Note: the PDK is modified. The flow below ran on ASAP7 with modified .lib files, in which the cells' delays, pin capacitances and power were randomly rescaled. The results are therefore not those of the original ASAP7. The other PDK files (.lef, .gds, wire RC) are unchanged.

==> config.mk <==
export PLATFORM = asap7
export DESIGN_NAME = cp0_flat
export DESIGN_NICKNAME = d
export VERILOG_FILES = /design/src/rtl/cp0_if.sv /design/src/rtl/cp0.sv /design/src/flat_wrapper.sv
export SDC_FILE = /design/constraint.sdc
export NUM_CORES = 1
export LEC_CHECK = 0
export BUFFER_PORTS_ARGS = -buffer_cell BUFx2_ASAP7_75t_R
export CAP_MARGIN = 20
export CORE_ASPECT_RATIO = 0.7
export CORE_UTILIZATION = 45
export CORNER = TC
export DETAILED_ROUTE_END_ITERATION = 10
export PLACE_DENSITY = 0.78
export SYNTH_ARGS = -nofsm -noshare
export SYNTH_HDL_FRONTEND = slang
export SYNTH_SLANG_ARGS = --single-unit
export TC_NLDM_LIB_FILES = /design/modified/asap7sc7p5t_AO_RVT_TT_nldm_211120.lib /design/modified/asap7sc7p5t_INVBUF_RVT_TT_nldm_220122.lib /design/modified/asap7sc7p5t_OA_RVT_TT_nldm_211120.lib /design/modified/asap7sc7p5t_SIMPLE_RVT_TT_nldm_211120.lib /design/modified/asap7sc7p5t_SEQ_RVT_TT_nldm_220123.lib
==> constraint.sdc <==
# times in ps, capacitances in fF
create_clock -name clk -period 430 [get_ports clk]
set_input_delay 0 -clock clk [delete_from_list [all_inputs] [get_ports clk]]
set_output_delay 0 -clock clk [all_outputs]
set_load 2 [all_outputs]
==> src/rtl/cp0_if.sv <==
`default_nettype none
// ============================================================================
// Module      : cp0_if
// Description : M-stage exception and CP0 access bundle between the pipeline
//               (master) and the coprocessor-0 responder (slave).
// Revision    : 1.0 - initial release
// ============================================================================
interface cp0_if;
  logic [31:0] PC_M;
  logic        Delay_M;
  logic [4:0]  ExcCode_M;
  logic [5:0]  HWInt;
  logic [4:0]  CP0_A;
  logic [31:0] CP0_Din;
  logic        CP0_We;
  logic        EXLClr;
  logic [31:0] CP0_Dout;
  logic        Req;
  logic [31:0] ExcPC;
  logic [31:0] EPC_out;

  modport master (
    output PC_M, Delay_M, ExcCode_M, HWInt, CP0_A, CP0_Din, CP0_We, EXLClr,
    input  CP0_Dout, Req, ExcPC, EPC_out
  );

  modport slave (
    input  PC_M, Delay_M, ExcCode_M, HWInt, CP0_A, CP0_Din, CP0_We, EXLClr,
    output CP0_Dout, Req, ExcPC, EPC_out
  );
endinterface
`default_nettype wire

==> src/rtl/cp0.sv <==
`default_nettype none
// ============================================================================
// Module      : cp0
// Description : Coprocessor-0 exception/interrupt responder (SR, Cause, EPC)
//               with zero-cycle flush request. Define CP0_PRID_EN to expose
//               the PRId register at index 15.
// Revision    : 1.0 - initial release
// ============================================================================
module cp0 #(
  parameter logic [31:0] EXC_VECTOR = 32'h0000_4180
) (
  input  wire logic clk,
  input  wire logic reset,
  cp0_if.slave      bus
);

`ifdef CP0_PRID_EN
  localparam logic [31:0] PRID = 32'h2022_0007;
`endif

  logic [5:0]  r_im;
  logic        r_exl;
  logic        r_ie;
  logic        r_bd;
  logic [5:0]  r_ip;
  logic [4:0]  r_exc_code;
  logic [31:0] r_epc;

  logic        w_int_req;
  logic        w_exc_req;
  logic        w_req;
  logic [31:0] w_sr;
  logic [31:0] w_cause;
  logic [31:0] w_dout;

  // Gating with reset keeps Req low for the whole asynchronous reset window.
  assign w_int_req = (|(bus.HWInt & r_im)) & r_ie & ~r_exl & reset;
  assign w_exc_req = (bus.ExcCode_M != 5'd0) & ~r_exl & reset;
  assign w_req     = w_int_req | w_exc_req;

  assign w_sr    = {16'b0, r_im, 8'b0, r_exl, r_ie};
  assign w_cause = {r_bd, 15'b0, r_ip, 3'b0, r_exc_code, 2'b0};

  always_ff @(posedge clk or negedge reset) begin
    if (!reset) begin
      r_im       <= 6'd0;
      r_exl      <= 1'b0;
      r_ie       <= 1'b0;
      r_bd       <= 1'b0;
      r_ip       <= 6'd0;
      r_exc_code <= 5'd0;
      r_epc      <= 32'd0;
    end else begin
      r_ip <= bus.HWInt;
      if (w_req) begin
        // The M-stage instruction is being flushed, so its mtc0/eret are dropped.
        r_exl      <= 1'b1;
        r_bd       <= bus.Delay_M;
        r_exc_code <= w_int_req ? 5'd0 : bus.ExcCode_M;
        r_epc      <= bus.Delay_M ? (bus.PC_M - 32'd4) : bus.PC_M;
      end else begin
        if (bus.CP0_We) begin
          case (bus.CP0_A)
            5'd12: begin
              r_im  <= bus.CP0_Din[15:10];
              r_exl <= bus.CP0_Din[1];
              r_ie  <= bus.CP0_Din[0];
            end
            5'd14:   r_epc <= bus.CP0_Din;
            default: ;
          endcase
        end
        // Placed after the mtc0 so eret wins the EXL bit on a collision.
        if (bus.EXLClr) r_exl <= 1'b0;
      end
    end
  end

  always_comb begin
    w_dout = 32'd0;
    case (bus.CP0_A)
      5'd12:   w_dout = w_sr;
      5'd13:   w_dout = w_cause;
      5'd14:   w_dout = r_epc;
`ifdef CP0_PRID_EN
      5'd15:   w_dout = PRID;
`endif
      default: w_dout = 32'd0;
    endcase
  end

  assign bus.CP0_Dout = w_dout;
  assign bus.Req      = w_req;
  assign bus.ExcPC    = w_req ? EXC_VECTOR : r_epc;
  assign bus.EPC_out  = r_epc;

endmodule
`default_nettype wire

==> src/flat_wrapper.sv <==
// flat-port wrapper written by rule: the top's interface ports become plain ports
module cp0_flat 
#(
  parameter logic [31:0] EXC_VECTOR = 32'h0000_4180
)
  (clk, reset, bus_PC_M, bus_Delay_M, bus_ExcCode_M, bus_HWInt, bus_CP0_A, bus_CP0_Din, bus_CP0_We, bus_EXLClr, bus_CP0_Dout, bus_Req, bus_ExcPC, bus_EPC_out);
  cp0_if bus_i ();
  input  wire logic clk;
  input  wire logic reset;
  input wire logic [$bits(bus_i.PC_M)-1:0] bus_PC_M;
  input wire logic [$bits(bus_i.Delay_M)-1:0] bus_Delay_M;
  input wire logic [$bits(bus_i.ExcCode_M)-1:0] bus_ExcCode_M;
  input wire logic [$bits(bus_i.HWInt)-1:0] bus_HWInt;
  input wire logic [$bits(bus_i.CP0_A)-1:0] bus_CP0_A;
  input wire logic [$bits(bus_i.CP0_Din)-1:0] bus_CP0_Din;
  input wire logic [$bits(bus_i.CP0_We)-1:0] bus_CP0_We;
  input wire logic [$bits(bus_i.EXLClr)-1:0] bus_EXLClr;
  output wire logic [$bits(bus_i.CP0_Dout)-1:0] bus_CP0_Dout;
  output wire logic [$bits(bus_i.Req)-1:0] bus_Req;
  output wire logic [$bits(bus_i.ExcPC)-1:0] bus_ExcPC;
  output wire logic [$bits(bus_i.EPC_out)-1:0] bus_EPC_out;
  assign bus_i.PC_M = bus_PC_M;
  assign bus_i.Delay_M = bus_Delay_M;
  assign bus_i.ExcCode_M = bus_ExcCode_M;
  assign bus_i.HWInt = bus_HWInt;
  assign bus_i.CP0_A = bus_CP0_A;
  assign bus_i.CP0_Din = bus_CP0_Din;
  assign bus_i.CP0_We = bus_CP0_We;
  assign bus_i.EXLClr = bus_EXLClr;
  assign bus_CP0_Dout = bus_i.CP0_Dout;
  assign bus_Req = bus_i.Req;
  assign bus_ExcPC = bus_i.ExcPC;
  assign bus_EPC_out = bus_i.EPC_out;
  cp0 #(.EXC_VECTOR(EXC_VECTOR)) u_core (.clk(clk), .reset(reset), .bus(bus_i));
endmodule
==> asap7_excerpts/config.mk <==
# Some lines of asap7/config.mk
# The design's config.mk overrides what is set with ?=.
export DONT_USE_CELLS          = *x1p*_ASAP7* *xp*_ASAP7*
export DONT_USE_CELLS          += SDF* ICG*
export IO_PLACER_H             ?= M4
export IO_PLACER_V             ?= M5
export MIN_ROUTING_LAYER       ?= M2
export MIN_CLK_ROUTING_LAYER   ?= M4
export MAX_ROUTING_LAYER       ?= M7
==> asap7_excerpts/tech.lef <==
# Some lines of asap7/lef/asap7_tech_1x_201209.lef
LAYER M2
  TYPE ROUTING ;
  DIRECTION HORIZONTAL ;
  WIDTH 0.018 ;
  PITCH 0.045 0.036 ;
END M2
LAYER M3
  TYPE ROUTING ;
  DIRECTION VERTICAL ;
  PITCH 0.036 ;
  WIDTH 0.018 ;
END M3
LAYER M4
  TYPE ROUTING ;
  DIRECTION HORIZONTAL ;
  PITCH 0.048 ;
  WIDTH 0.024 ;
END M4
LAYER M5
  TYPE ROUTING ;
  DIRECTION VERTICAL ;
  PITCH 0.048 ;
  WIDTH 0.024 ;
END M5
LAYER M6
  TYPE ROUTING ;
  DIRECTION HORIZONTAL ;
  PITCH 0.064 ;
  WIDTH 0.032 ;
END M6
LAYER M7
  TYPE ROUTING ;
  DIRECTION VERTICAL ;
  PITCH 0.064 ;
  WIDTH 0.032 ;
  TYPE ROUTING ;
  DIRECTION VERTICAL ;
END M7
# Some lines of asap7/lef/asap7sc7p5t_28_R_1x_220121a.lef
SITE asap7sc7p5t
  CLASS CORE ;
  SIZE 0.054 BY 0.270 ;
END asap7sc7p5t
==> asap7_excerpts/setRC.tcl <==
# Some lines of asap7/setRC.tcl
# Resistance in kohm and capacitance in fF, per um of wire. Final timing uses extracted values instead.
set_layer_rc -layer M2 -resistance 4.62311E-02 -capacitance 1.84542E-01
set_layer_rc -layer M3 -resistance 3.63251E-02 -capacitance 1.53955E-01
set_layer_rc -layer M4 -resistance 2.03083E-02 -capacitance 1.89434E-01
set_layer_rc -layer M5 -resistance 1.93005E-02 -capacitance 1.71593E-01
set_layer_rc -layer M6 -resistance 1.18619E-02 -capacitance 1.76146E-01
set_layer_rc -layer M7 -resistance 1.25311E-02 -capacitance 1.47030E-01
set_wire_rc -signal -resistance 3.23151E-02 -capacitance 1.73323E-01
set_wire_rc -clock -resistance 5.13971E-02 -capacitance 1.44549E-01
==> asap7_excerpts/modified/cells.lib <==
/* modified .lib (not the original values) */
/* An excerpt, not the whole library; the values are the modified ones that the flow read. It holds,
   for a selection of cell families, the type with the most total area after synthesis of the first
   run. It also covers part of the worst setup path after layout of the first run. Some of that
   path's arcs have their delay table, with only the index points near the path's slews and loads.
   Of an arc's conditions, only those that set its delay on the path are kept. Further tables are
   examples, with their first few index points only. Units and nominal conditions, the same in each
   file, are given once. Other cells, attributes and tables are omitted. */
/* /design/modified/asap7sc7p5t_AO_RVT_TT_nldm_211120.lib (modified) */
library (asap7sc7p5t_AO_RVT_TT_nldm_211120) {
  delay_model : table_lookup;
  capacitive_load_unit (1,ff);
  leakage_power_unit : "1pW";
  time_unit : "1ps";
  voltage_unit : "1V";
  input_threshold_pct_fall : 50;
  input_threshold_pct_rise : 50;
  nom_voltage : 0.7;
  output_threshold_pct_fall : 50;
  output_threshold_pct_rise : 50;
  slew_lower_threshold_pct_fall : 10;
  slew_lower_threshold_pct_rise : 10;
  slew_upper_threshold_pct_fall : 90;
  slew_upper_threshold_pct_rise : 90;
  lu_table_template (delay_template_7x7_x1) {
    variable_1 : input_net_transition;
    variable_2 : total_output_net_capacitance;
  }
  cell (AO31x2_ASAP7_75t_R) {
    area : 0.23328;
    pin (Y) {
      direction : output;
      function : "(A1 * A2 * A3) + (B)";
      max_capacitance : 92.16;
      timing () {
        related_pin : "B";
        timing_sense : positive_unate;
        timing_type : combinational;
        when : "(A1 * A2 * !A3)";
        cell_rise (delay_template_7x7_x1) {
          index_1 ("5, 10, 20");
          index_2 ("5.76, 11.52, 23.04");
          values ( \
            "31.4861, 42.6454, 64.0358", \
            "32.8095, 43.9549, 65.3411", \
            "35.9616, 47.1052, 68.5064" \
          );
        }
      }
    }
    pin (A1) {
      direction : input;
      capacitance : 1.09648;
    }
    pin (A2) {
      direction : input;
      capacitance : 1.02063;
    }
    pin (A3) {
      direction : input;
      capacitance : 1.01044;
    }
    pin (B) {
      direction : input;
      capacitance : 0.902657;
    }
  }
  cell (AOI21x1_ASAP7_75t_R) {
    area : 0.11664;
    leakage_power () {
      value : 168.855;
    }
    pin (Y) {
      direction : output;
      function : "(!A1 * !B) + (!A2 * !B)";
      max_capacitance : 23.04;
    }
    pin (A1) {
      direction : input;
      capacitance : 1.10139;
    }
    pin (A2) {
      direction : input;
      capacitance : 0.953656;
    }
    pin (B) {
      direction : input;
      capacitance : 1.12303;
    }
  }
}
/* /design/modified/asap7sc7p5t_INVBUF_RVT_TT_nldm_220122.lib (modified) */
library (asap7sc7p5t_INVBUF_RVT_TT_nldm_211120) {
  lu_table_template (delay_template_7x7_x1) {
    variable_1 : input_net_transition;
    variable_2 : total_output_net_capacitance;
  }
  cell (BUFx2_ASAP7_75t_R) {
    area : 0.0729;
    leakage_power () {
      value : 151.433;
    }
    pin (Y) {
      direction : output;
      function : "A";
      max_capacitance : 92.16;
      timing () {
        related_pin : "A";
        timing_sense : positive_unate;
        timing_type : combinational;
        cell_rise (delay_template_7x7_x1) {
          index_1 ("10, 20");
          index_2 ("1.44, 2.88, 5.76");
          values ( \
            "28.0285, 32.8905, 42.0037", \
            "32.8674, 37.7622, 46.6719" \
          );
        }
      }
    }
    pin (A) {
      direction : input;
      capacitance : 0.646478;
    }
  }
  cell (INVx1_ASAP7_75t_R) {
    area : 0.04374;
    leakage_power () {
      value : 58.321;
    }
    pin (Y) {
      direction : output;
      function : "!A";
      max_capacitance : 46.08;
      timing () {
        related_pin : "A";
        timing_sense : negative_unate;
        timing_type : combinational;
        cell_rise (delay_template_7x7_x1) {
          index_1 ("5, 10");
          index_2 ("0.72, 1.44");
          values ( \
            "6.56179, 9.34919", \
            "8.26439, 11.0351" \
          );
        }
      }
    }
    pin (A) {
      direction : input;
      capacitance : 0.830704;
    }
  }
}
/* /design/modified/asap7sc7p5t_OA_RVT_TT_nldm_211120.lib (modified) */
library (asap7sc7p5t_OA_RVT_TT_nldm_211120) {
  lu_table_template (delay_template_7x7_x1) {
    variable_1 : input_net_transition;
    variable_2 : total_output_net_capacitance;
  }
  cell (OA21x2_ASAP7_75t_R) {
    area : 0.10206;
    leakage_power () {
      value : 328.971;
    }
    pin (Y) {
      direction : output;
      function : "(A1 * B) + (A2 * B)";
      max_capacitance : 92.16;
      timing () {
        related_pin : "A1";
        timing_sense : positive_unate;
        timing_type : combinational;
        cell_rise (delay_template_7x7_x1) {
          index_1 ("5, 10, 20");
          index_2 ("1.44, 2.88");
          values ( \
            "22.297, 26.1955", \
            "23.9047, 27.8005", \
            "27.404, 31.2406" \
          );
        }
      }
    }
    pin (A1) {
      direction : input;
      capacitance : 0.610152;
    }
    pin (A2) {
      direction : input;
      capacitance : 0.64338;
    }
    pin (B) {
      direction : input;
      capacitance : 0.629919;
    }
  }
}
/* /design/modified/asap7sc7p5t_SIMPLE_RVT_TT_nldm_211120.lib (modified) */
library (asap7sc7p5t_SIMPLE_RVT_TT_nldm_211120) {
  lu_table_template (delay_template_7x7_x1) {
    variable_1 : input_net_transition;
    variable_2 : total_output_net_capacitance;
  }
  power_lut_template (power_template_7x7_x1) {
    variable_1 : input_transition_time;
    variable_2 : total_output_net_capacitance;
  }
  cell (AND3x1_ASAP7_75t_R) {
    area : 0.08748;
    leakage_power () {
      value : 197.49;
    }
    pin (Y) {
      direction : output;
      function : "(A * B * C)";
      max_capacitance : 46.08;
      timing () {
        related_pin : "B";
        timing_sense : positive_unate;
        timing_type : combinational;
        cell_rise (delay_template_7x7_x1) {
          index_1 ("40, 80");
          index_2 ("0.72, 1.44, 2.88");
          values ( \
            "38.4249, 43.3081, 51.6161", \
            "45.838, 50.754, 59.2179" \
          );
        }
      }
    }
    pin (A) {
      direction : input;
      capacitance : 0.754886;
    }
    pin (B) {
      direction : input;
      capacitance : 0.707859;
    }
    pin (C) {
      direction : input;
      capacitance : 0.706931;
    }
  }
  cell (NAND2x1_ASAP7_75t_R) {
    area : 0.08748;
    leakage_power () {
      value : 145.064;
    }
    pin (Y) {
      direction : output;
      function : "(!A) + (!B)";
      max_capacitance : 46.08;
      timing () {
        related_pin : "B";
        timing_sense : negative_unate;
        timing_type : combinational;
        cell_rise (delay_template_7x7_x1) {
          index_1 ("20, 40");
          index_2 ("0.72, 1.44, 2.88");
          values ( \
            "15.4377, 19.4647, 26.2757", \
            "20.62, 26.1143, 34.668" \
          );
        }
      }
      internal_power () {
        related_pin : "B";
        rise_power (power_template_7x7_x1) {
          index_1 ("5, 10, 20");
          index_2 ("0.72, 1.44");
          values ( \
            "0.139604, 0.145158", \
            "0.134112, 0.138463", \
            "0.128679, 0.13199" \
          );
        }
      }
    }
    pin (A) {
      direction : input;
      capacitance : 1.34665;
    }
    pin (B) {
      direction : input;
      capacitance : 1.34685;
    }
  }
  cell (NOR2x1_ASAP7_75t_R) {
    area : 0.08748;
    leakage_power () {
      value : 154.278;
    }
    pin (Y) {
      direction : output;
      function : "(!A * !B)";
      max_capacitance : 46.08;
      timing () {
        related_pin : "A";
        timing_sense : negative_unate;
        timing_type : combinational;
        cell_rise (delay_template_7x7_x1) {
          index_1 ("5, 10");
          index_2 ("0.72, 1.44, 2.88");
          values ( \
            "8.26157, 10.759, 15.6791", \
            "9.60001, 12.1172, 17.0628" \
          );
        }
      }
    }
    pin (A) {
      direction : input;
      capacitance : 1.472;
    }
    pin (B) {
      direction : input;
      capacitance : 1.49525;
    }
  }
  cell (OR2x2_ASAP7_75t_R) {
    area : 0.08748;
    pin (Y) {
      direction : output;
      function : "(A) + (B)";
      max_capacitance : 92.16;
      timing () {
        related_pin : "B";
        timing_sense : positive_unate;
        timing_type : combinational;
        cell_rise (delay_template_7x7_x1) {
          index_1 ("20, 40, 80");
          index_2 ("1.44, 2.88, 5.76");
          values ( \
            "27.7481, 31.8205, 39.1558", \
            "34.4933, 38.6527, 46.0632", \
            "43.7256, 48.0441, 55.5269" \
          );
        }
      }
    }
    pin (A) {
      direction : input;
      capacitance : 0.511784;
    }
    pin (B) {
      direction : input;
      capacitance : 0.525972;
    }
  }
  cell (OR4x1_ASAP7_75t_R) {
    area : 0.10206;
    leakage_power () {
      value : 92.38;
    }
    pin (Y) {
      direction : output;
      function : "(A) + (B) + (C) + (D)";
      max_capacitance : 46.08;
      internal_power () {
        related_pin : "D";
        rise_power (power_template_7x7_x1) {
          index_1 ("5, 10");
          index_2 ("0.72, 1.44");
          values ( \
            "0.0827279, 0.0861316", \
            "0.0800835, 0.0833247" \
          );
        }
      }
    }
    pin (A) {
      direction : input;
      capacitance : 0.602137;
    }
    pin (B) {
      direction : input;
      capacitance : 0.557374;
    }
    pin (C) {
      direction : input;
      capacitance : 0.553255;
    }
    pin (D) {
      direction : input;
      capacitance : 0.572904;
    }
  }
  cell (TIEHIx1_ASAP7_75t_R) {
    area : 0.04374;
    leakage_power () {
      value : 1.45554;
    }
    pin (H) {
      direction : output;
      function : "1";
    }
  }
  cell (XOR2x2_ASAP7_75t_R) {
    area : 0.16038;
    leakage_power () {
      value : 270.403;
    }
    pin (Y) {
      direction : output;
      function : "(A * !B) + (!A * B)";
      max_capacitance : 92.16;
      timing () {
        related_pin : "A";
        timing_sense : positive_unate;
        timing_type : combinational;
        when : "!B";
        cell_rise (delay_template_7x7_x1) {
          index_1 ("5, 10");
          index_2 ("1.44, 2.88");
          values ( \
            "20.8296, 24.3622", \
            "21.9204, 25.4506" \
          );
        }
      }
    }
    pin (A) {
      direction : input;
      capacitance : 0.948462;
    }
    pin (B) {
      direction : input;
      capacitance : 1.00119;
    }
  }
}
/* /design/modified/asap7sc7p5t_SEQ_RVT_TT_nldm_220123.lib (modified) */
library (asap7sc7p5t_SEQ_RVT_TT_nldm_220123) {
  lu_table_template (delay_template_7x7) {
    variable_1 : input_net_transition;
    variable_2 : total_output_net_capacitance;
  }
  power_lut_template (passive_power_template_7x1) {
    variable_1 : input_transition_time;
  }
  cell (DFFASRHQNx1_ASAP7_75t_R) {
    area : 0.37908;
    leakage_power () {
      value : 392.435;
    }
    pin (QN) {
      direction : output;
      function : "IQN";
      max_capacitance : 46.08;
      timing () {
        related_pin : "CLK";
        timing_sense : non_unate;
        timing_type : rising_edge;
        cell_fall (delay_template_7x7) {
          index_1 ("20, 40, 80");
          index_2 ("0.72, 1.44, 2.88, 5.76");
          values ( \
            "57.3852, 63.2169, 72.3062, 85.7377", \
            "63.0432, 68.8819, 77.9739, 91.4094", \
            "71.2421, 77.1001, 86.1947, 99.6339" \
          );
        }
      }
    }
    pin (CLK) {
      direction : input;
      capacitance : 0.634172;
      internal_power () {
        when : "(!D * !RESETN * !SETN * !QN)";
        rise_power (passive_power_template_7x1) {
          index_1 ("5, 10");
          values ( \
            "0.307066, 0.303724" \
          );
        }
      }
    }
    pin (D) {
      direction : input;
      capacitance : 0.7695;
    }
    pin (RESETN) {
      direction : input;
      capacitance : 1.01351;
    }
    pin (SETN) {
      direction : input;
      capacitance : 1.47885;
    }
    ff (IQN,IQNN) {
      clear : "!SETN";
      clocked_on : "CLK";
      next_state : "!D";
      preset : "!RESETN";
    }
  }
}
# results with the modified .lib
Use of the excerpt's cells after synthesis of the first run:

Cells by type
* DFFASRHQNx1: count 52, area of all instances 19.712 um2
* NAND2x1: count 41, area of all instances 3.587 um2
* OR4x1: count 33, area of all instances 3.368 um2
* AND3x1: count 32, area of all instances 2.799 um2
* XOR2x2: count 15, area of all instances 2.406 um2
* INVx1: count 53, area of all instances 2.318 um2
* AOI21x1: count 19, area of all instances 2.216 um2
* NOR2x1: count 23, area of all instances 2.012 um2
* OA21x2: count 19, area of all instances 1.939 um2
* BUFx2: count 16, area of all instances 1.166 um2
* OR2x2: count 10, area of all instances 0.875 um2
* AO31x2: count 1, area of all instances 0.233 um2
* TIEHIx1: count 1, area of all instances 0.044 um2
* types not in the excerpt (24): count 156, area of all instances 17.656 um2
* all cells: count 471, area of all instances 60.332 um2

Slew, load and delay along the final worst setup path of the first run:

Loads are pin plus wire capacitance. Wire resistance can move a delay away from a plain table lookup.

* path kind: register to output
* launch clock arrival: 99.7 ps

Arc by arc
* DFFASRHQNx1: arc CLK->QN, edge in and out rise->fall, wire delay to the input 0.0 ps, input slew 57.1 ps, fanout 2, load 2.31 fF, cell delay 77.8 ps
* NAND2x1: arc B->Y, edge in and out fall->rise, wire delay to the input 0.2 ps, input slew 34.7 ps, fanout 2, load 2.46 fF, cell delay 30.0 ps
* OR2x2: arc B->Y, edge in and out rise->rise, wire delay to the input 0.1 ps, input slew 38.0 ps, fanout 1, load 1.28 fF, cell delay 33.3 ps
* AO31x2: arc B->Y, edge in and out rise->rise, wire delay to the input 0.2 ps, input slew 14.2 ps, fanout 9, load 11.53 fF, cell delay 44.8 ps
* BUFx12f: arc A->Y, edge in and out rise->rise, wire delay to the input 1.4 ps, input slew 54.1 ps, fanout 33, load 30.96 fF, cell delay 49.8 ps
* AND3x1: arc B->Y, edge in and out rise->rise, wire delay to the input 12.6 ps, input slew 62.4 ps, fanout 1, load 0.83 fF, cell delay 43.3 ps
* BUFx2: arc A->Y, edge in and out rise->rise, wire delay to the input 0.1 ps, input slew 18.5 ps, fanout 1, load 2.46 fF, cell delay 35.5 ps

* arrival time: 429.0 ps
* data required time: 430.0 ps
* slack: 1.0 ps

# results with the modified .lib
==> results of run 1 <==
[worst max-delay path, cell delays in order (launching register included)]
cell,delay [ps]
DFFASRHQNx1,78
NAND2x1,30
OR2x2,33
AO31x2,45
BUFx12f,50
AND3x1,43
BUFx2,36
[path summary, 6_finish.rpt]
kind                                                           end  slack, ps  depth (start not counted)
worst min-delay path              u_core.r_exc_code[0]$_DFFE_PN0P_          9                          5
max in group asynchronous       u_core.bus.EPC_out[26]$_DFFE_PN0P_        283                          6
worst max register to register  u_core.bus.EPC_out[11]$_DFFE_PN0P_         70                          8
min in group asynchronous                 u_core.r_exl$_DFFE_PN0P_         10                          5
worst min register to register          u_core.r_im[5]$_DFFE_PN0P_         84                          2
worst max-delay path                                 bus_ExcPC[25]          1                          6
[power by group through the flow]
stage | Sequential [mW] | Clock, mW | Combinational (mW)
after CTS | 0.311 | 0.0916 | 0.513
after detailed placement | 0.319 | 0 | 0.453
after floorplan | 0.309 | 0 | 0.329
after global routing | 0.315 | 0.0958 | 0.554
final | 0.312 | 0.0914 | 0.533
after global placement | 0.318 | 0 | 0.450
[cell families (layout without fill, tap and decap cells)]
| logic type | Yosys count | after routing | synth area share |
|---|---|---|---|
| AO/OA/AOI/OAI | 92 | 92 | 0.184 |
| XOR/XNOR | 24 | 24 | 0.0638 |
| buffers and inverters | 88 | 457 | 0.0938 |
| flip-flops | 52 | 52 | 0.327 |
| other | 1 | 52 | 0.000725 |
| AND/OR/NAND/NOR | 214 | 214 | 0.331 |
[through the flow]
| step | TNS, ps | util |
|---|---|---|
| after floorplan | 0 | - |
| after global placement | 0 | 0.582 |
| after detailed placement | 0 | 0.582 |
| after CTS | 0 | 0.676 |
| after global routing | -56.8 | 0.706 |
| final | 0 | 0.706 |
[registers in the layout, indices dropped and copies added (netlist names)]
register and cells:
u_core.bus.EPC_out 32, u_core.r_im 6, u_core.r_ip 6, u_core.r_exc_code 5, u_core.r_bd 1, u_core.r_exl 1, u_core.r_ie 1
[cell usage after synthesis]
cell	number
INVx1	53
DFFASRHQNx1	52
NAND2x1	41
OR4x1	33
AND3x1	32
AND2x2	23
NOR2x1	23
AOI21x1	19
OA21x2	19
OR3x1	19
AND4x1	18
AO21x1	16
BUFx2	16
XOR2x2	15
OR5x1	11
BUFx3	10
OR2x2	10
OAI22x1	9
XNOR2x2	9
AOI22x1	6
OA222x2	6
BUFx6f	5
OAI21x1	5
AO22x1	3
OA211x2	3
AO32x1	2
BUFx4f	2
OA22x2	2
AND2x4	1
AND5x1	1
AO31x2	1
BUFx12f	1
INVx3	1
NAND3x1	1
OA31x2	1
OR4x2	1
TIEHIx1	1
[area by class of cell]
type,instances,area share
multi-input cells,330,0.381
repair buffers,395,0.322
flip-flops and latches,52,0.214
inverters,54,0.0265
tie cells,52,0.0247
well taps,70,0.0222
clock buffers,5,0.00555
clock inverters,3,0.00365
[layer usage]
metal  wire, um  up-vias  track usage
M7            0        -            0
M6            0        0            0
M5          106        0       0.0399
M4          313      118       0.0436
M3          943      718        0.237
M2          677     3456        0.292
M1            -     2439            -
[timing repair]
item | in CTS | in global routing
hold buffers | 153 | 51
setup buffers | 1 | 0
pin swaps | 0 | 1
endpoints found under the setup margin | 26 | 30
hold endpoints to repair | 104 | 30
resized for setup | 6 | 5
==> summary.txt, run 1 <==
Synthesis
  – FF+latch count, synth: between 50 and 60
  – Post-synth top area share: 0.327
  – Mapped cell area: around 60 sq um
  – Distinct cells, synth: 37
  – Syn. warnings: 1
  – Mean area per synthesized cell: between 0.1 and 0.15 sq um
  – Largest area contributor in the netlist: DFFASRHQNx1
  – Seq/Total Area, Yosys: 0.327
  – Synth area leaders: DFFASRHQNx1 33%, NAND2x1 5.9%, OR4x1 5.6%
  – Cells after Synth: between 400 and 500

Clock tree
  – Worst-Skew Late Latency: between 100 and 150 ps
  – Worst-path clk slew: between 50 and 60 ps
  – TritonCTS Buffers: 5
  – Clock root cell: BUFx4
  – CTS HTree Levels: 2
  – Clk sinks: between 50 and 60
  – Clock buffer depth: 2
  – CTS tree: done

Detailed routing
  – Drt via density: roughly 7
  – Total Wirelength: 2040 um
  – Total number of vias: 6,731
  – Remaining DRCs: 0
  – DRT iter0 DRCs: 144
  – DRT Pass-1 Iters: 5
  – Routed wire length per instance: approximately 2.1 um
  – Antenna viol nets, final: 0

STA
  – Final Critical Period: 429 ps
  – Fmax: approximately 2300 MHz
  – Setup violations, final: 0
  – Slew Viols, Final: 0
  – Period utilization: 0.998
  – Worst slew pin tran: about 200 ps
  – Setup Skew: about 9 ps
  – Hold Slack: around 8.6 ps
  – Worst rel slew slack: 0.386
  – Slack of the critical path: 0.985 ps
  – RSZ-0062 raised after global routing: yes
  – Hold Vio Cnt, Final: 0

Setup path
  – Critical Path Start: u_core.r_exl$_DFFE_PN0P_
  – Crit-path max FO: 33
  – Reg2reg start: u_core.r_exl$_DFFE_PN0P_
  – Worst setup SP type: register
  – Worst EP arrival: roughly 430 ps
  – WP data required: between 400 and 500 ps
  – Critical Path Sink Type: output port
  – Crit Path Category: register to output port

Floorplanning
  – Rows: 35
  – Chip Width: approximately 16 um
  – Die H: about 12 um
  – Initial Util: 0.464
  – I/O pin cnt: 182
  – Total die area: 185 sq um
  – Core Region: 130 sq um

Pwr
  – Sw power: approximately 0.43 mW
  – Sequential fraction of design power: 0.333
  – Cell area power density: just over 10,000 nW/um^2
  – Total power: approximately 0.94 mW
  – Switching Share: 0.454
  – Maximum VDD drop: 0.00395 V
  – Clk pwr share: 0.098
  – LEAKAGE: 95.1 nW
  – P_int: just over 0.5 mW
  – Comb power frac: 0.569

GRT
  – Grt ovf: 0
  – Vias in the first global route: approximately 6,000
  – First-pass GRT wire length: between 2000 and 3000 um
  – GRT Resource Usage Total: 0.125
  – Largest net degree at the start of global routing: 54

Finish
  – Post-route cell area: 91.9 sq um
  – Most frequent cells in the layout: 383 x BUFx2, 53 x INVx1, 52 x DFFASRHQNx1, 52 x TIEHIx1, 41 x NAND2x1
  – Synth-to-Final Area Change: 52.3%
  – Commonest non-fill, non-tap cell in the layout: BUFx2
  – Post-Layout Cell Count: 961
  – Fillers: between 600 and 700
  – Final antenna diode count: 0
  – Share of layout cells above drive strength 1: 0.557
  – Register area: just under 20 sq um
  – Area of the multi-input gates: about 35 sq um
  – Final #Nets: ~1,000

Hold path
  – HP Class: input pin to register
  – Hold_sp: bus_ExcCode_M[0]

Place
  – Final HPWL DP: ~1400 um
  – I/O Buffers: around 180
  – Placed Cells: 748
  – GP Congestion: roughly 0.6
  – Dpl cell area: approximately 76 sq um
  – DP Worst Slack: between 60 and 70 ps

Job
  – Maxcap violations: 0

Status
  – Status: completed
Note: power is estimated with default switching activity, not from simulation.
==> run 2, diff against run 1 <==
==> constraint.sdc (replaced) <==
# times in ps, capacitances in fF
create_clock -name clk -period 430 [get_ports clk]
set_input_delay 21.5 -clock clk [delete_from_list [all_inputs] [get_ports clk]]
set_output_delay 21.5 -clock clk [all_outputs]
set_load 2 [all_outputs]
# results with the modified .lib
==> summary.txt, run 2 (same netlist as run 1, synthesis figures left out) <==
Detailed routing
  – Antenna viol nets, final: 0
  – DRT Pass-1 Iters: 3
  – Total Wirelength: between 1500 and 2000 um
  – DRT iter0 DRCs: approximately 150
  – DR WL M3: approximately 900 um
  – Total number of vias: around 6,400
  – Routed wire length per instance: between 2 and 2.5 um
  – M2 wire length: approximately 660 um
  – Remaining DRCs: 0
  – Drt via density: between 7 and 8
  – M4 routed WL: between 300 and 400 um

Floorplanning
  – Chip Width: roughly 16 um
  – Die H: roughly 12 um
  – I/O pin cnt: roughly 180
  – Total die area: 185 sq um
  – Core Region: ~130 sq um
  – Rows: 35
  – Initial Util: 0.464

Clock tree
  – CTS tree: done
  – Clock root cell: BUFx4
  – Clock buffer depth: 2
  – Worst-Skew Late Latency: about 100 ps
  – Worst-path clk slew: between 50 and 60 ps
  – TritonCTS Buffers: 5
  – Clk sinks: 52
  – CTS HTree Levels: 2

STA
  – Setup violations, final: 0
  – Worst slew pin tran: about 180 ps
  – Period utilization: 0.996
  – Setup Skew: between 9 and 10 ps
  – Fmax: ~2300 MHz
  – Slew Viols, Final: 0
  – Hold Vio Cnt, Final: 0
  – Final Critical Period: 428 ps
  – RSZ-0062 raised after global routing: yes
  – Worst rel slew slack: 0.441

Setup path
  – Worst setup SP type: register
  – Reg2Reg Setup Slack: 34 ps
  – WP data required: just over 400 ps
  – Crit-path max FO: 11
  – Worst EP arrival: roughly 410 ps
  – Crit Path Category: register to output port
  – Critical Path Sink Type: output port

Status
  – Status: completed

GRT
  – Grt ovf: 0
  – Largest net degree at the start of global routing: 33
  – GRT Resource Usage Total: 0.126
  – First-pass GRT wire length: about 3000 um
  – Vias in the first global route: about 6,100

Place
  – GP Congestion: between 0.6 and 0.7
  – I/O Buffers: between 150 and 200
  – Final HPWL DP: roughly 1400 um
  – Placed Cells: between 700 and 800

Finish
  – Max FFs per register: 32
  – Post-Layout Cell Count: 904
  – Commonest non-fill, non-tap cell in the layout: BUFx2
  – Most frequent cells in the layout: 296 x BUFx2, 53 x INVx1, 52 x DFFASRHQNx1, 52 x TIEHIx1, 41 x NAND2x1
  – Final antenna diode count: 0
  – Synth-to-Final Area Change: 46.7%
  – Share of layout cells above drive strength 1: 0.528
  – Final core occ: 0.680
  – Final #Nets: 918

Pwr
  – Total power: slightly above 0.9 mW
  – Maximum VDD drop: 0.00318 V
  – LEAKAGE: around 94 nW
  – Cell area power density: ~10,000 nW/um^2

Job
  – Maxcap violations: 0

Hold path
  – HP Class: input pin to register
## run 2: area by class of cell
class	count	area, sq um
well taps	70	2.04
tie cells	52	2.27
inverters	54	2.46
multi-input cells	330	35.1
clock inverters	3	0.219
fillers	660	41.6
flip-flops and latches	52	19.7
clock buffers	5	0.510
repair buffers	338	26.2
## run 2: critical path, stage by stage (launching register included)
cell and delay, ps:
DFFASRHQNx1 76, BUFx3 52, NAND3x2 46, BUFx4f 61
AND3x1 37, BUFx2 34
## run 2: what timing repair did
action | CTS | global route
hold buffers | 133 | 0
cloned | 2 | 3
resized for setup | 14 | 30
hold endpoints to repair | 104 | 0
setup buffers | 4 | 2
endpoints found under the setup margin | 27 | 33
## run 2: where the power goes
group / switching (mW) / internal (mW)
logic: 0.299 / 0.235
clock network: 0.0625 / 0.0200
registers: 0.0549 / 0.255
## run 2: final timing paths
kind,startpoint,endpoint,depth (start not counted)
max in group asynchronous,reset,u_core.bus.EPC_out[20]$_DFFE_PN0P_,4
max,u_core.r_exl$_DFFE_PN0P_,bus_ExcPC[25],5
max reg2reg,u_core.r_exl$_DFFE_PN0P_,u_core.bus.EPC_out[11]$_DFFE_PN0P_,9
min reg2reg,u_core.r_im[5]$_DFFE_PN0P_,u_core.r_im[5]$_DFFE_PN0P_,2
min,bus_PC_M[29],u_core.bus.EPC_out[29]$_DFFE_PN0P_,4
min in group asynchronous,reset,u_core.r_exc_code[2]$_DFFE_PN0P_,4
## run 2: layer usage
layer,up-vias,share of wire,GRT usage
M7,-,0,0
M6,0,0,0
M5,0,0.048,0.0343
M4,107,0.17,0.0447
M3,671,0.45,0.240
M2,3267,0.34,0.297
M1,2325,-,-
## run 2: through the flow
stage | instance area, sq um | hold slack, ps | TNS (ps) | worst slack [ps]
after floorplan | 62.6 | 0.337 | 0 | 104
after global placement | 75.9 | 26.4 | 0 | 57.4
after detailed placement | 75.9 | 26.2 | 0 | 51.7
after CTS | 87.3 | 2.33 | -44.1 | -4.46
after global routing | 88.5 | 3.72 | -90.3 | -9.31
final | 88.5 | 5.57 | 0 | 1.82
==> run 3, diff against run 2 <==
--- a/config.mk
+++ b/config.mk
@@ -10,6 +10,7 @@
 export CORE_ASPECT_RATIO = 0.7
 export CORE_UTILIZATION = 45
 export CORNER = TC
+export CTS_BUF_LIST = BUFx8_ASAP7_75t_R BUFx16f_ASAP7_75t_R
 export DETAILED_ROUTE_END_ITERATION = 10
 export PLACE_DENSITY = 0.78
 export SYNTH_ARGS = -nofsm -noshare
# results with the modified .lib
==> summary.txt, run 3 (same netlist as run 1, synthesis figures left out) <==
GRT
  – GRT Resource Usage Total: 0.116
  – Largest net degree at the start of global routing: 33
  – First-pass GRT wire length: about 2800 um
  – Vias in the first global route: 5,567
  – Grt ovf: 0

Job
  – Maxcap violations: 0

STA
  – Fmax: 2370 MHz
  – Slew Viols, Final: 0
  – RSZ-0062 raised after global routing: yes
  – Post-Route Setup TNS: 0 ps
  – Hold Vio Cnt, Final: 0
  – Worst rel slew slack: 0.433
  – Worst slew pin tran: between 150 and 200 ps
  – Setup Skew: between 6 and 7 ps
  – Setup violations, final: 0
  – Final Critical Period: about 420 ps
  – Period utilization: 0.982

Finish
  – Final core occ: 0.628
  – Final #Nets: slightly above 800
  – Register area: 19.7 sq um
  – Fillers: ~700
  – Share of layout cells above drive strength 1: 0.469
  – Final antenna diode count: 0
  – Most frequent cells in the layout: 228 x BUFx2, 53 x INVx1, 52 x DFFASRHQNx1, 52 x TIEHIx1, 41 x NAND2x1
  – Area of the multi-input gates: ~35 sq um
  – Max FFs per register: 32
  – Commonest non-fill, non-tap cell in the layout: BUFx2
  – Synth-to-Final Area Change: 35.4%

Clock tree
  – CTS tree: done
  – TritonCTS Buffers: 5
  – Clock root cell: BUFx8
  – Worst-path clk slew: around 32 ps
  – Clock buffer depth: 2
  – Clk sinks: 52
  – Worst-Skew Late Latency: 82 ps
  – CTS HTree Levels: 2

Setup path
  – Worst EP arrival: ~400 ps
  – Critical Path Sink Type: output port
  – Reg2Reg Depth: 5
  – Reg2Reg Setup Slack: 73 ps
  – Critical path depth: 6
  – FF-to-FF End: u_core.r_im[0]$_DFFE_PN0P_
  – Critical path cell sequence: NAND2x1 -> OR2x2 -> AO31x2 -> BUFx12f -> AND3x1 -> BUFx2
  – CP delay by family, top: simple AND/OR/NAND/NOR gates
  – Crit-path slowest cell: DFFASRHQNx1
  – Crit-path max FO: 24
  – Worst setup SP type: register
  – Worst path max stage delay: between 70 and 80 ps
  – Crit Path Category: register to output port
  – Crit path buf inv count: 2
  – Reg2reg start: u_core.r_exl$_DFFE_PN0P_
  – WP data required: 409 ps

Floorplanning
  – Chip Width: 15.8 um
  – Core Region: between 100 and 150 sq um
  – Initial Util: 0.464
  – Total die area: around 190 sq um
  – I/O pin cnt: roughly 180
  – Rows: 35
  – Die H: 11.7 um

Pwr
  – Maximum VDD drop: slightly above 0.003 V
  – Cell area power density: between 10,000 and 15,000 nW/um^2
  – LEAKAGE: between 80 and 90 nW

Detailed routing
  – Total number of vias: 5,923
  – Total Wirelength: 1800 um
  – DRT Pass-1 Iters: 4
  – DRT iter0 DRCs: 104
  – Drt via density: about 7.3
  – Routed wire length per instance: ~2.2 um
  – Remaining DRCs: 0
  – Antenna viol nets, final: 0

Place
  – GP Congestion: slightly above 0.6
  – I/O Buffers: roughly 180
  – Final HPWL DP: between 1000 and 1500 um

Hold path
  – Hold_sp: bus_PC_M[21]
  – Hold EP: u_core.bus.EPC_out[21]$_DFFE_PN0P_
  – Hold Path Cell Cnt: 3
  – HP Class: input pin to register

Status
  – Status: completed
run 3: where the power goes:
| group | switching, mW | internal, mW |
|---|---|---|
| combinational | 0.278 | 0.200 |
| clock | 0.0634 | 0.0338 |
| sequential | 0.0544 | 0.256 |
run 3: area by class of cell:
cell class / instances / share of cell area
tap: 70 / 0.0250
timing repair buffer: 250 / 0.235
clock buffer: 5 / 0.0107
inverter: 54 / 0.0298
clock inverter: 3 / 0.00268
tie: 52 / 0.0279
sequential: 52 / 0.241
multi-input combinational: 330 / 0.428
run 3: how the worst max path moves through the flow:
stage / startpoint / slack, ps / to
2_1_floorplan: u_core.r_exl$_DFFE_PN0P_ / 104 / u_core.r_bd$_DFFE_PN0P_
3_3_place_gp: bus_CP0_A[2] / 57 / u_core.bus.EPC_out[17]$_DFFE_PN0P_
3_5_place_dp: bus_CP0_A[2] / 52 / u_core.bus.EPC_out[8]$_DFFE_PN0P_
4_1_cts: u_core.r_exl$_DFFE_PN0P_ / 0.06 / bus_Req
5_1_grt: u_core.r_exl$_DFFE_PN0P_ / -3 / bus_ExcPC[23]
6_report: u_core.r_exl$_DFFE_PN0P_ / 8 / bus_ExcPC[18]
run 3: repair_timing:
action	in CTS	in global routing
hold buffers	53	0
pin swaps	0	1
resized for setup	3	16
cloned	0	0
setup buffers	0	3
setup endpoints to repair	12	26
hold endpoints to repair	39	0
run 3: through the flow:
stage          cell area (sq um)  power (mW)  setup slack, ps  cells  hold slack, ps
6_report                    81.7       0.885             7.67    816            2.39
5_1_grt                     81.7       0.915            -2.62    816            1.18
4_1_cts                     80.9       0.879           0.0636    813           0.858
3_5_place_dp                75.9       0.774             51.7    752            26.2
3_3_place_gp                75.9       0.769             57.4    752            26.4
2_1_floorplan               62.6       0.638              104    522           0.337
run 3: routing by layer:
layer,vias to the layer above,GRT usage,routed length [um]
M4,104,0.0417,293
M2,3055,0.283,633
M1,2150,-,-
M5,0,0.0325,89
M3,614,0.214,785
M6,0,0,0
M7,-,0,0
run 3: worst reg2reg max path, delay by kind of cell, from the launching register on:
kind,cells,stage delay (ps)
buffers and inverters,2,110
AOI/OAI and AO/OA,1,39
DFF,1,72
and+or+nand+nor,2,121
